[src/rtl/minesweeper_pkg.sv]
// minesweeper_pkg: shared FSM state encoding and neighbour offset table for the reveal engine.
package minesweeper_pkg;
    typedef enum logic [2:0] {IDLE, CHECK, POP, REVEAL, NEIGH, DONE} engineState;
    // Row-major neighbour order: dy outer, dx inner, centre cell excluded.
    localparam logic signed [1:0] neighDx [8] = '{-2'sd1, 2'sd0, 2'sd1, -2'sd1, 2'sd1, -2'sd1, 2'sd0, 2'sd1};
    localparam logic signed [1:0] neighDy [8] = '{-2'sd1, -2'sd1, -2'sd1, 2'sd0, 2'sd0, 2'sd1, 2'sd1, 2'sd1};
endpackage

[src/rtl/cell_fifo.sv]
// cell_fifo: synchronous FIFO of packed cell coordinates with a combinational head output.
module cell_fifo #(
    parameter int depth = 64,
    parameter int width = 6
) (
    input  logic             clk,
    input  logic             reset,
    input  logic             push,
    input  logic             pop,
    input  logic [width-1:0] pushData,
    output logic [width-1:0] headData,
    output logic             empty
);
    localparam int AW = depth > 1 ? $clog2(depth) : 1;
    localparam logic [AW-1:0] LAST = AW'(depth - 1);
    logic [width-1:0] mem [depth];
    logic [AW-1:0] head, tail;
    logic [AW:0] count;
    assign headData = mem[head];
    assign empty = count == '0;
    always_ff @(posedge clk) begin
        if (reset) begin
            head <= '0;
            tail <= '0;
            count <= '0;
        end else begin
            if (push) begin
                mem[tail] <= pushData;
                tail <= tail == LAST ? '0 : tail + 1'b1;
            end
            if (pop) head <= head == LAST ? '0 : head + 1'b1;
            count <= count + (AW+1)'(push) - (AW+1)'(pop);
        end
    end
endmodule

[src/rtl/reveal_engine.sv]
// reveal_engine: breadth-first flood reveal of a minesweeper board from a clicked cell.
// Define REVEAL_COUNT_EN to add the revealCount output.
module reveal_engine
    import minesweeper_pkg::*;
#(
    parameter int width = 8,
    parameter int height = 8
) (
    input  logic                      clk,
    input  logic                      reset,
    input  logic                      start,
    input  logic [$clog2(width)-1:0]  clickX,
    input  logic [$clog2(height)-1:0] clickY,
    output logic [$clog2(width)-1:0]  readX,
    output logic [$clog2(height)-1:0] readY,
    input  logic                      mineValue,
    input  logic [3:0]                adjValue,
    output logic                      revealEn,
    output logic [$clog2(width)-1:0]  revealX,
    output logic [$clog2(height)-1:0] revealY,
    output logic                      busy,
    output logic                      done,
    output logic                      hitMine
`ifdef REVEAL_COUNT_EN
    ,
    output logic [$clog2(width*height+1)-1:0] revealCount
`endif
);
    localparam int XW = $clog2(width);
    localparam int YW = $clog2(height);
    localparam int CELLS = width * height;
    localparam int IW = $clog2(CELLS);

    engineState state, nextState;
    logic [XW-1:0] tgtX, curX;
    logic [YW-1:0] tgtY, curY;
    logic [2:0] neighIdx;
    logic [CELLS-1:0] visited;
    logic [XW+1:0] nx;
    logic [YW+1:0] ny;
    logic nbOk, mark, push, pop, fifoEmpty;
    logic [IW-1:0] clickIdx, nbIdx, markIdx;
    logic [XW+YW-1:0] pushCell, headCell;

    cell_fifo #(.depth(CELLS), .width(XW + YW)) fifo (
        .clk(clk),
        .reset(reset),
        .push(push),
        .pop(pop),
        .pushData(pushCell),
        .headData(headCell),
        .empty(fifoEmpty)
    );

    always_ff @(posedge clk) begin
        if (reset) state <= IDLE;
        else state <= nextState;
    end

    always_comb begin
        nextState = state;
        case (state)
            IDLE:    nextState = start ? CHECK : IDLE;
            CHECK:   nextState = (visited[clickIdx] || mineValue) ? DONE : POP;
            POP:     nextState = fifoEmpty ? DONE : REVEAL;
            REVEAL:  nextState = adjValue == 4'd0 ? NEIGH : POP;
            NEIGH:   nextState = neighIdx == 3'd7 ? POP : NEIGH;
            default: nextState = IDLE;
        endcase
    end

    // Neighbour coordinates carry two extra bits so -1 and width are detectable as out of bounds.
    always_comb begin
        nx = {2'b00, curX} + {{XW{neighDx[neighIdx][1]}}, neighDx[neighIdx]};
        ny = {2'b00, curY} + {{YW{neighDy[neighIdx][1]}}, neighDy[neighIdx]};
        nbOk = !nx[XW+1] && nx[XW:0] < (XW+1)'(width) && !ny[YW+1] && ny[YW:0] < (YW+1)'(height);
        nbIdx = IW'(ny[YW-1:0]) * IW'(width) + IW'(nx[XW-1:0]);
        clickIdx = IW'(tgtY) * IW'(width) + IW'(tgtX);
    end

    always_comb begin
        mark = state == CHECK ? !visited[clickIdx] : state == NEIGH && nbOk && !visited[nbIdx];
        markIdx = state == CHECK ? clickIdx : nbIdx;
        push = mark && !(state == CHECK && mineValue);
        pushCell = state == CHECK ? {tgtY, tgtX} : {ny[YW-1:0], nx[XW-1:0]};
        pop = state == POP && !fifoEmpty;
        busy = state inside {CHECK, POP, REVEAL, NEIGH};
        done = state == DONE;
        revealEn = state == REVEAL || (state == CHECK && mark && mineValue);
        readX = state == CHECK ? tgtX : (state == REVEAL || state == NEIGH) ? curX : '0;
        readY = state == CHECK ? tgtY : (state == REVEAL || state == NEIGH) ? curY : '0;
        revealX = revealEn ? readX : '0;
        revealY = revealEn ? readY : '0;
    end

    // A mine click is also marked visited so no cell is ever revealed twice between resets.
    always_ff @(posedge clk) begin
        if (reset) begin
            visited <= '0;
            hitMine <= 1'b0;
            tgtX <= '0;
            tgtY <= '0;
            curX <= '0;
            curY <= '0;
            neighIdx <= '0;
        end else begin
            if (state == IDLE && start) begin
                tgtX <= clickX;
                tgtY <= clickY;
                hitMine <= 1'b0;
            end
            if (mark) visited[markIdx] <= 1'b1;
            if (state == CHECK && mark && mineValue) hitMine <= 1'b1;
            if (pop) {curY, curX} <= headCell;
            neighIdx <= state == NEIGH ? neighIdx + 3'd1 : 3'd0;
        end
    end

`ifdef REVEAL_COUNT_EN
    always_ff @(posedge clk) begin
        if (reset) revealCount <= '0;
        else if (revealEn) revealCount <= revealCount + 1'b1;
    end
`endif
endmodule

[config.mk]
export PLATFORM = asap7
export DESIGN_NAME = reveal_engine
export DESIGN_NICKNAME = d
export VERILOG_FILES = /design/src/rtl/minesweeper_pkg.sv /design/src/rtl/cell_fifo.sv /design/src/rtl/reveal_engine.sv
export SDC_FILE = /design/constraint.sdc
export NUM_CORES = 1
export LEC_CHECK = 0
export BUFFER_PORTS_ARGS = -buffer_cell BUFx2_ASAP7_75t_R
export CORE_ASPECT_RATIO = 1.25
export CORE_MARGIN = 1
export CORE_UTILIZATION = 45
export CORNER = BC
export CTS_CLUSTER_DIAMETER = 50
export DETAILED_ROUTE_END_ITERATION = 10
export PLACE_DENSITY = 0.67
export SETUP_SLACK_MARGIN = 20.0
export SLEW_MARGIN = 5
export SYNTH_ARGS = -nofsm -noshare
export SYNTH_HDL_FRONTEND = slang
export SYNTH_SLANG_ARGS = --single-unit
export TNS_END_PERCENT = 30
[constraint.sdc]
# times in ps, capacitances in fF
create_clock -name clk -period 625 [get_ports clk]
set_input_delay 125 -clock clk [delete_from_list [all_inputs] [get_ports clk]]
set_output_delay 125 -clock clk [all_outputs]
set_load 2 [all_outputs]
; ---- Yosys cells after proc, flatten, opt, wreduce, memory -nomap -nowiden
; Memory sizes are Yosys's and may differ from the RTL's. A register that Yosys moved wholly into a read port is not among the register bits.
; Cells that the tools add are included.
[totals]
register_bits = 96
ramBits = 384
romBits = 32
input_bits = 14
output_inout_bits = 16
word_cells = 98
memories = 3
[memory_table]
columns = memory, depth, word_bits, read_ports, rd_clocked_by_memory_dff, wr, line_no
row1 = fifo.mem, 64, 6, 1, 1, 1, cell_fifo.sv:16  ; logic [width-1:0] mem [depth];
row2 = (no name shown), 8, 2, 1, 0, 0, reveal_engine.sv:75  ; ny = {2'b00, curY} + {{YW{neighDy[neighIdx][1]}}, neighDy[neighIdx]};
row3 = (no name shown), 8, 2, 1, 0, 0, reveal_engine.sv:74  ; nx = {2'b00, curX} + {{XW{neighDx[neighIdx][1]}}, neighDx[neighIdx]};
[op_classes]
addsub = 9
order_cmp = 7
eq_ne = 8
n_mux = 32
bitwise = 3
n_reduce_logical = 27
[ops]
columns = cell, n
row1 = $or A64 B64 Y64, 1
row2 = $mux W3, 10
row3 = $mux W6, 4
row4 = $lt A6 B7 Y1 const B, 3
row5 = $pmux W3 S5, 1
row6 = $add A6 B1 Y6 const B, 2
row7 = $add A6 B3 Y6, 2
row8 = $bmux W1 S6, 2
row9 = $eq A6 B6 Y1 const B, 2
row10 = $logic_and A1 B1 Y1, 12
row11 = $add A4 B2 Y5, 2
row12 = $mux W1, 10
row13 = $eq A3 B3 Y1 const B, 3
row14 = $lt A4 B4 Y1 const B, 2
row15 = $mux W2, 4
row16 = $add A7 B1 Y7, 1
row17 = $logic_not A7 Y1, 1
row18 = $sub A7 B1 Y7, 1
row19 = $demux W1 S6, 1
row20 = $eq A3 B2 Y1 const B, 2
row21 = $ge A6 B1 Y1 const B, 1
row22 = $logic_not A1 Y1, 6
row23 = $ge A4 B4 Y1 const B, 1
row24 = $logic_not A4 Y1, 1
row25 = 9 further kinds, 11

; ---- Logic depth before layout (Yosys ltp)
; Gate-level depths: netlist of run 1.
[depth]
depth_word = 16
depth_mapped = 22
mapped_depth_nobuf = 20

; ---- Modules after synthesis
; Synthesis of run 1 repeated with hierarchy kept, for this count alone.
[unflattened]
hier_cells = 2844
hier_area_um2 = 352.676
[by_module_without_submodules]
columns = module, instances, cells_each, area_each_um2, seq_area_each_um2
row1 = cell_fifo, 1, 2176, 274.148, 119.264
row2 = reveal_engine, 1, 668, 78.528, 24.203

; ---- Worst setup path before layout of run 1
; No wires, ideal clock.
[synth_path]
kind = register to register
from = reg neighIdx[0]
to = reg fifo.count[6]
setup_ps = 15.0
t_arrival_ps = 498.9
required_time_ps = 610.0
path_slack_ps = 111.1
path_stages_with_launch = 22
path_buffers = 2
synth_period_minus_slack_ps = 513.9
cell_sequence = DFFHQNx1 XNOR2x2 NAND2x1 OAI21x1 INVx1 FAx1 INVx1 BUFx2 NAND2x1 AO21x1 AND4x1 OR5x1 AO21x1 AO22x2 BUFx3 AND3x1 NOR2x1 FAx1 NOR2x1 AO32x1 XNOR2x2 AND2x2
[synth_via]
elab_chain_cells = 15
word_cells_on_any_way = 26
classes_between = 5 x add/sub / 2 x order compare / 7 x mux / 1 x bitwise / 9 x reduce/logical / 2 x memory
[synth_lines]
columns = element, line_no
row1 = from (decl), reveal_engine.sv:37  ; logic [2:0] neighIdx;
row2 = from (signal assigned), reveal_engine.sv:115  ; neighIdx <= state == NEIGH ? neighIdx + 3'd1 : 3'd0;
row3 = $not A3 Y4 (implied by the code) *, "reveal_engine.sv:74, reveal_engine.sv:75"
row4 = "parallel branches: the longest is 9 deep, another holds $add A6 B3 Y6", --
row5 = $logic_and A1 B1 Y1 *, reveal_engine.sv:82  ; mark = state == CHECK ? !visited[clickIdx] : state == NEIGH && nbOk && !visited[nbIdx];
row6 = $mux W1 *, reveal_engine.sv:82
row7 = $logic_and A1 B1 Y1 *, reveal_engine.sv:84  ; push = mark && !(state == CHECK && mineValue);
row8 = $add A7 B1 Y7 *, cell_fifo.sv:32  ; count <= count + (AW+1)'(push) - (AW+1)'(pop);
row9 = $sub A7 B1 Y7 *, cell_fifo.sv:32
row10 = to (signal assigned), cell_fifo.sv:32
row11 = to (decl), cell_fifo.sv:18  ; logic [AW:0] count;
; Every way passes the cells marked *. The select of a mux whose other input is x is not followed.
; A chain may end at the register's enable or synchronous reset.

; ---- Final worst setup path of run 1
[layout_path]
from = reg neighIdx[0]
to = mem fifo.mem[32][5]
[layout_via]
elab_chain_cells = 16
word_cells_on_any_way = 28
classes_between = 3 x add/sub / 2 x order compare / 11 x mux / 1 x bitwise / 9 x reduce/logical / 2 x memory
[layout_lines]
columns = element, line_no
row1 = $not A3 Y4 (implied by the code) *, "reveal_engine.sv:74, reveal_engine.sv:75"
row2 = "parallel branches: the longest is 15 deep, another holds $add A6 B3 Y6", --
row3 = to (decl), cell_fifo.sv:16
; Marks and branches as above.

==> results of run 1 <==
final timing paths:
kind	from	end	slack [ps]	depth (start not counted)
worst max-delay path	neighIdx[0]	fifo.mem[32][5]	43	17
worst min-delay path	fifo.mem[32][4]	fifo.mem[32][4]	35	1
worst max register to register	neighIdx[0]	fifo.mem[32][5]	43	17
worst min register to register	fifo.mem[32][4]	fifo.mem[32][4]	35	1
per-stage QoR:
step	total power [W]	instance area (sq um)
global route	0.00294	373
floorplan	0.00194	374
global placement	0.00199	362
detailed placement	0.00201	362
finish	0.00288	373
CTS	0.00288	373
cell families after synthesis:
kind of cell,after synthesis,share of synthesized area (%)
AO/OA/AOI/OAI,1050,28.8
XOR/XNOR,19,0.819
adder cells (fa/ha/maj),3,0.164
buffers and inverters,399,8.28
flip-flops,486,37.9
AND/OR/NAND/NOR,985,24.1
critical path, cell delays in order, from the launching register on:
cell      delay, ps
DFFHQNx1         67
XNOR2x2          37
NAND2x1          12
OAI21x1          14
INVx1            20
FAx1             29
XOR2x1           25
OA31x2           22
AO32x1           46
AND2x2           30
OA211x2          26
OR5x1            33
AO31x2           16
AO22x2           28
BUFx3            40
AND2x4           41
NOR3x1           33
OA21x2           24
cell type report:
type                    count  area [sq um]  area share (%)
multi-input cells        2057           201            53.9
inverters                 112          4.97            1.33
well taps                 298          8.69            2.33
clock buffers              36          10.0            2.69
flip-flops and latches    486           142            38.0
clock inverters             8          1.04           0.277
repair buffers             59          5.79            1.55
where the power goes:
group / internal (W) / switching, W
Sequential: 0.00122 / 0.0000595
Clock: 0.000466 / 0.000432
Combinational: 0.000294 / 0.000417
sequential cells by signal, summed over array words and instances, names as in the netlist, 3 cells and up:
register and flops:
neighIdx 3, fifo.tail 6, tgtY 3, fifo.count 7
state 3, curY 3, visited 64, fifo.mem 384
tgtX 3, fifo.head 6, curX 3
routing by layer:
| layer | wire [um] | GRT usage [%] | vias up |
|---|---|---|---|
| M4 | 618 | 1.18 | 101 |
| M7 | 0 | 0 | - |
| M1 | - | - | 9772 |
| M3 | 4490 | 23.1 | 1392 |
| M2 | 3040 | 22.5 | 14538 |
| M5 | 151 | 1.50 | 0 |
| M6 | 0 | 0 | 0 |
cell usage in the layout (no fill, tap or decap), types with 54 or more instances in the layout:
cell type,count
AND2x2,170
AO21x1,322
AO21x2,54
AOI21x1,84
DFFHQNx1,484
INVx1,108
NAND2x1,438
OA211x2,159
OA21x2,389
OR2x2,64
OR3x1,134
OR5x1,80
==> impl_metrics.ini, run 1 <==
[die]
die_w_um = 27.8
ioPinCount = 30
fp-row-count = 119
core_area_sq_um = 826
initial_core_util_pct = 45.3
die-area_sq_um = 951
die_h_um = 34.2

[routing]
drt-initial-drc-count = 545
ant_nets = 0
drc = 0
route.vias.total = 25803
wl_per_cell_um = 2.72
firstDrtPassIters = 4
drt-total-wl_mm = 8.30
routed_via_density = 8.44

[finish]
final_nets = 2758
drive_gt1_share_pct = 35.4
synthToLayoutAreaGrowth_pct = -0.0819
nFillCells = 3964
layout.cells.non_filler = 3056
antennaDiodeCount = 0
post-route-util_pct = 45.2

[clocking]
clock_path_buffers = 3
cts_sinks = 486
ctsResizeCount = 0
cts_buffers = 25
clock_latency_ps = 76
post_cts.repair.setup_buffers = 0
cts_root_buf = BUFx8
h-tree-depth = 1
path_clk_slew_ps = 17
holdBufCountCts = 0
cts_tree = built

[timing]
fmax_ghz = 1.72
fin_hold_ws_ps = 35.4
slew_viol_final = 0
worst_pin_slew_ps = 231
setup_viol = 0
grt_setup_unrepaired = no
hold_viol_final = 0
worst_slack_ps = 43.3
finalSetupTns_ps = 0
finalWorstPathRequiredPeriod_ps = 582
period_share_pct = 93.1
slew_headroom_pct = 27.7
clock_skew_ps = 9.75

[pwr]
peakVddDrop_v = 0.00310
power_density_mw_per_mm2 = 7720
p_leak_nw = 239

[critical_path]
worstPathArrival_ps = 645
startpoint_type = flop
worstSetupPathType = flop to flop
crit_required_ps = 688
cp_max_fo = 35
end_kind = flop

[synthesis]
synth-async-reset-ratio_pct = 0
synth_ff_type = DFFHQNx1
synth.largest_area_cell = DFFHQNx1
synth_area_leaders = DFFHQNx1 (38%), OA21x2 (11%), NAND2x1 (10%)
ys_top_cells_by_count = DFFHQNx1 (486), NAND2x1 (438), OA21x2 (389)
yosysWarnings = 1
synth_top_area_share_pct = 37.9
synth_most_common_cell = DFFHQNx1
avgSynthCellArea_sq_um = 0.127
ys_types = 42
ys_seq_area_share_pct = 37.9
synth_seq_cells = 486
synth_fp_nets = 2959
synthesis.area_sq_um = 374
syn_inst = 2942

[status]
status = finished, final reports clean

[grt]
grt_max_degree = 82
grt_overflow = 0
grt_pass1_vias = 22908
grt_pass1_wl_mm = 12.6
grt_use_total_pct = 10.1

[placement]
place_inst = 3011
place_congestion = 0.624
port_buffers = 29
dpl.hpwl_mm = 5.21
pre_cts_ws_ps = 61.3

[min_path]
hp-class = flop to flop

[job]
cap_violations = 0
Power figures use the tool's default switching activity.
==> run 2: changes to the inputs <==
--- a/config.mk
+++ b/config.mk
@@ -6,8 +6,8 @@
 export NUM_CORES = 1
 export LEC_CHECK = 0
 export BUFFER_PORTS_ARGS = -buffer_cell BUFx2_ASAP7_75t_R
-export CORE_ASPECT_RATIO = 1.25
-export CORE_MARGIN = 1
+export CORE_ASPECT_RATIO = 1.75
+export CORE_MARGIN = 2
 export CORE_UTILIZATION = 45
 export CORNER = BC
 export CTS_CLUSTER_DIAMETER = 50
==> run 2 against run 1 <==
Net effect:
- sequential cell count unchanged
- hold slack worse by 0.25 ps
- critical path depth down 4
- sequential share of layout area up 0.13 points
- register-to-register slack better by 19 ps
==> impl_metrics.ini, run 2 (synthesized netlist as in run 1, its figures left out) <==
[clocking]
cts_tree = built
cts_buffers = 23
h-tree-depth = 1
ctsResizeCount = 0
cts_sinks = 486
post_cts.repair.setup_buffers = 0
holdBufCountCts = 0
cts_root_buf = BUFx8
path_clk_slew_ps = 16
clock_path_buffers = 3
clock_latency_ps = 78

[grt]
grt_overflow = 0
grt_use_total_pct = 9.05
grt_max_degree = 97
grt_pass1_wl_mm = 12.8
grt_pass1_vias = 22905

[pwr]
peakVddDrop_v = 0.0120
power_density_mw_per_mm2 = 7580
p_leak_nw = 239

[routing]
drt-initial-drc-count = 650
firstDrtPassIters = 4
wl_per_cell_um = 2.80
drt-total-wl_mm = 8.51
drc = 0
route.vias.total = 25563
routed_via_density = 8.40
ant_nets = 0

[critical_path]
cp_max_fo = 59
end_kind = output pin
worstPathArrival_ps = 447
crit_required_ps = 500
worstSetupPathType = flop to output pin
startpoint_type = flop

[placement]
place_inst = 3000
place_congestion = 0.573
dpl.hpwl_mm = 5.55
port_buffers = 29
pre_cts_ws_ps = 73.5
place_area_sq_um = 362

[finish]
top_register = fifo.mem
synthToLayoutAreaGrowth_pct = -0.421
design_area_sq_um = 372
antennaDiodeCount = 0
layout.cells.non_filler = 3042
reg.largest.list = fifo.mem x384, visited x64, fifo.count x7
final_nets = 2762
multiInputGateArea_sq_um = 201
drive_gt1_share_pct = 35.5
nFillCells = 3909
final_common_cell = DFFHQNx1
largest_reg_flops = 384
seq_area_sq_um = 142
layout_common_cells = DFFHQNx1 (484), NAND2x1 (438), OA21x2 (389), AO21x1 (322), AND2x2 (170)

[timing]
grt_setup_unrepaired = no
period_share_pct = 91.5
clock_skew_ps = 10.9
hold_viol_final = 0
worst_pin_slew_ps = 297
setup_viol = 0
slew_viol_final = 0
slew_headroom_pct = 7.04
fmax_ghz = 1.75
finalSetupTns_ps = 0
worst_slack_ps = 52.9
finalWorstPathRequiredPeriod_ps = 572

[die]
die_w_um = 25.8
fp-row-count = 140
die-area_sq_mm = 0.00109
initial_core_util_pct = 45.6
die_h_um = 42.1
ioPinCount = 30
core_area_sq_um = 821

[status]
status = finished, final reports clean

[min_path]
hp-class = flop to flop

[job]
cap_violations = 0
==> run 2: cell types whose count changed in the layout (fill, tap and decap cells not counted), moves of 2 or more <==
cell,delta
BUFx16f,-2
BUFx6f,+3
BUFx3,+6
BUFx10,-2
INVx6,-2
==> run 2: worst paths after layout <==
check / endpoint / depth (start not counted) / slack, ps / startpoint
min: fifo.mem[62][1] / 1 / 35 / fifo.mem[62][1]
max reg2reg: fifo.mem[62][4] / 17 / 63 / neighIdx[0]
min reg2reg: fifo.mem[62][1] / 1 / 35 / fifo.mem[62][1]
max: revealY[1] / 13 / 53 / tgtX[0]
==> run 2: cell type report <==
| class | instances | area share [%] |
|---|---|---|
| timing repair buffer | 65 | 1.63 |
| sequential | 486 | 38.1 |
| inverter | 112 | 1.34 |
| clock inverter | 8 | 0.259 |
| multi-input combinational | 2057 | 54.1 |
| clock buffer | 34 | 2.44 |
| tap | 280 | 2.19 |
==> run 2: critical path, stage by stage, from the launching register on <==
cell,delay (ps)
DFFHQNx1,37
BUFx3,42
INVx1,42
OA211x2,43
OR3x1,21
OA21x2,14
AO21x1,16
OA21x2,17
AO21x1,23
OR3x1,26
AND2x2,16
INVx1,15
AND2x2,19
BUFx2,15
==> run 2: routing by layer <==
metal	GRT usage [%]	up-vias	part of all wire (%)	wire, um
M7	0	-	0	0
M4	0.843	91	6.3	536
M3	22.3	1218	58	4910
M6	0	0	0	0
M2	18.6	14474	35	2950
M5	1.13	0	1.3	107
M1	-	9780	-	-
==> run 2: power by group <==
group	switching (W)	internal, W	leakage [nW]
logic	0.000420	0.000292	154
registers	0.0000587	0.00121	74.8
clock network	0.000419	0.000418	9.54
total	0.000897	0.00192	239
==> run 2: stage by stage <==
stage          hold slack [ps]  utilization, %  power, W
2_1_floorplan             33.2               -   0.00194
3_3_place_gp              35.2            44.1   0.00200
3_5_place_dp              35.2            44.1   0.00201
4_1_cts                   35.4            45.4   0.00282
5_1_grt                   36.6            45.4   0.00288
6_report                  35.1            45.4   0.00282
==> run 3: changes to the inputs <==
==> constraint.sdc (replaced) <==
# times in ps, capacitances in fF
create_clock -name clk -period 680 [get_ports clk]
set_input_delay 136 -clock clk [delete_from_list [all_inputs] [get_ports clk]]
set_output_delay 136 -clock clk [all_outputs]
set_load 2 [all_outputs]
==> run 3 against run 2 <==
Net effect:
- design area is 0.31% lower
- combinational power is 8.8% lower
- routed wire length is 0.16% higher
- critical endpoint is now visited[53]
- total power is 9.2% lower
==> impl_metrics.ini, run 3 (synthesized netlist as in run 1, its figures left out) <==
[status]
status = finished, final reports clean

[finish]
synthToLayoutAreaGrowth_pct = -0.726
largest_reg_flops = 384
layout_common_cells = DFFHQNx1 (484), NAND2x1 (438), OA21x2 (389), AO21x1 (322), AND2x2 (170)
final_common_cell = DFFHQNx1
top_register = fifo.mem
post-route-util_pct = 45.2
reg.largest.list = fifo.mem x384, visited x64, fifo.count x7
antennaDiodeCount = 0
final_nets = 2756
drive_gt1_share_pct = 35.3

[placement]
place_congestion = 0.568
dpl.hpwl_mm = 5.54
port_buffers = 29

[critical_path]
worstSetupPathType = flop to flop
worstReg2RegEnd = visited[53]
critPathSlowestCell = DFFHQNx1
cp_max_fo = 64
reg2regPathDepth = 16
crit_chain = XNOR2x2, NAND2x1, OAI21x1, INVx1, FAx1, XOR2x1, OA31x2, AO32x1, AND2x2, OA211x2, OR5x1, AO31x2, AO22x2, OA21x2, OR5x1, AOI21x1
cp_common_cell = OR5x1
slowest_delay_ps = 66
cp_num_buf_inv = 1
worstReg2RegStart = neighIdx[0]
end_kind = flop
critPathTopFamily = compound AO/OA/AOI/OAI gates
crit_required_ps = 738
worstPathArrival_ps = 656
startpoint_type = flop
r2r_slack_ps = 82

[routing]
drc = 0
drt-total-wl_mm = 8.52
routed_via_density = 8.39
ant_nets = 0
wl_per_cell_um = 2.81
route.vias.total = 25479
drt-initial-drc-count = 601
firstDrtPassIters = 7

[timing]
grt_setup_unrepaired = no
finalWorstPathRequiredPeriod_ps = 598
fmax_ghz = 1.67
worst_pin_slew_ps = 249
fin_hold_ws_ps = 35.0
hold_viol_final = 0
slew_headroom_pct = 22.2
setup_viol = 0
finalSetupTns_ps = 0
clock_skew_ps = 9.64
slew_viol_final = 0
period_share_pct = 88.0

[min_path]
min_to = fifo.mem[56][4]
min_from = fifo.mem[56][4]
hp-class = flop to flop
hold_depth = 1

[pwr]
peakVddDrop_v = 0.00585
design_power_total_w = 0.00256
power_density_mw_per_mm2 = 6900
p_leak_nw = 237

[die]
fp-row-count = 140
ioPinCount = 30
die_h_um = 42.1
die-area_sq_mm = 0.00109
die_w_um = 25.8
core_area_sq_um = 821
initial_core_util_pct = 45.6

[clocking]
h-tree-depth = 1
cts_buffers = 23
path_clk_slew_ps = 17
holdBufCountCts = 0
clock_path_buffers = 3
clock_latency_ps = 76
cts_root_buf = BUFx8
cts_sinks = 486
ctsResizeCount = 0
post_cts.repair.setup_buffers = 0
cts_tree = built

[grt]
grt_overflow = 0
grt_max_degree = 99
grt_pass1_wl_mm = 12.9
grt_use_total_pct = 9.05
grt_pass1_vias = 23080

[job]
cap_violations = 0
run 3: per-layer routing:
| layer | vias to the layer above | track usage, % | wire length (um) |
|---|---|---|---|
| M1 | 9767 | - | - |
| M2 | 14345 | 18.2 | 2910 |
| M3 | 1259 | 22.1 | 4850 |
| M4 | 108 | 0.804 | 526 |
| M5 | 0 | 1.93 | 233 |
| M6 | 0 | 0 | 0 |
| M7 | - | 0 | 0 |
run 3: power by group:
part           total (W)  switching, W  internal (W)
sequential       0.00118     0.0000586       0.00112
clock           0.000737      0.000379      0.000357
combinational   0.000649      0.000379      0.000269
total            0.00256      0.000817       0.00174
run 3: worst max path at each step:
stage	slack (ps)	from	to	cells after the start
3_5_place_dp	103	neighIdx[0]	fifo.mem[37][5]	17
6_report	82	neighIdx[0]	visited[53]	16
4_1_cts	80	tgtX[0]	revealY[1]	12
3_3_place_gp	112	neighIdx[0]	fifo.count[6]	20
2_1_floorplan	166	neighIdx[0]	fifo.count[6]	21
5_1_grt	67	tgtX[0]	revealY[1]	13
run 3: final cells by class:
type / instances / area [sq um]
Clock buffer: 38 / 8.73
Clock inverter: 4 / 0.671
Fill cell: 3966 / 449
Inverter: 112 / 4.97
Multi-Input combinational cell: 2057 / 201
Sequential cell: 486 / 142
Tap cell: 280 / 8.16
Timing Repair Buffer: 59 / 5.58
run 3: worst reg2reg max path, stage by stage, from the launching register on:
cell      delay [ps]
DFFHQNx1          66
XNOR2x2           38
NAND2x1           13
OAI21x1           14
INVx1             19
FAx1              28
XOR2x1            25
OA31x2            21
AO32x1            45
AND2x2            35
OA211x2           26
OR5x1             34
AO31x2            15
AO22x2            41
OA21x2            54
OR5x1             97
AOI21x1           10
run 3: stage by stage:
step / area [sq um] / worst slack (ps) / std cells
final: 371 / 81.7 / 3036
after CTS: 371 / 79.9 / 3035
after global placement: 361 / 112 / 2990
after floorplan: 374 / 166 / 2942
after global routing: 371 / 67.5 / 3036
after detailed placement: 361 / 103 / 2993
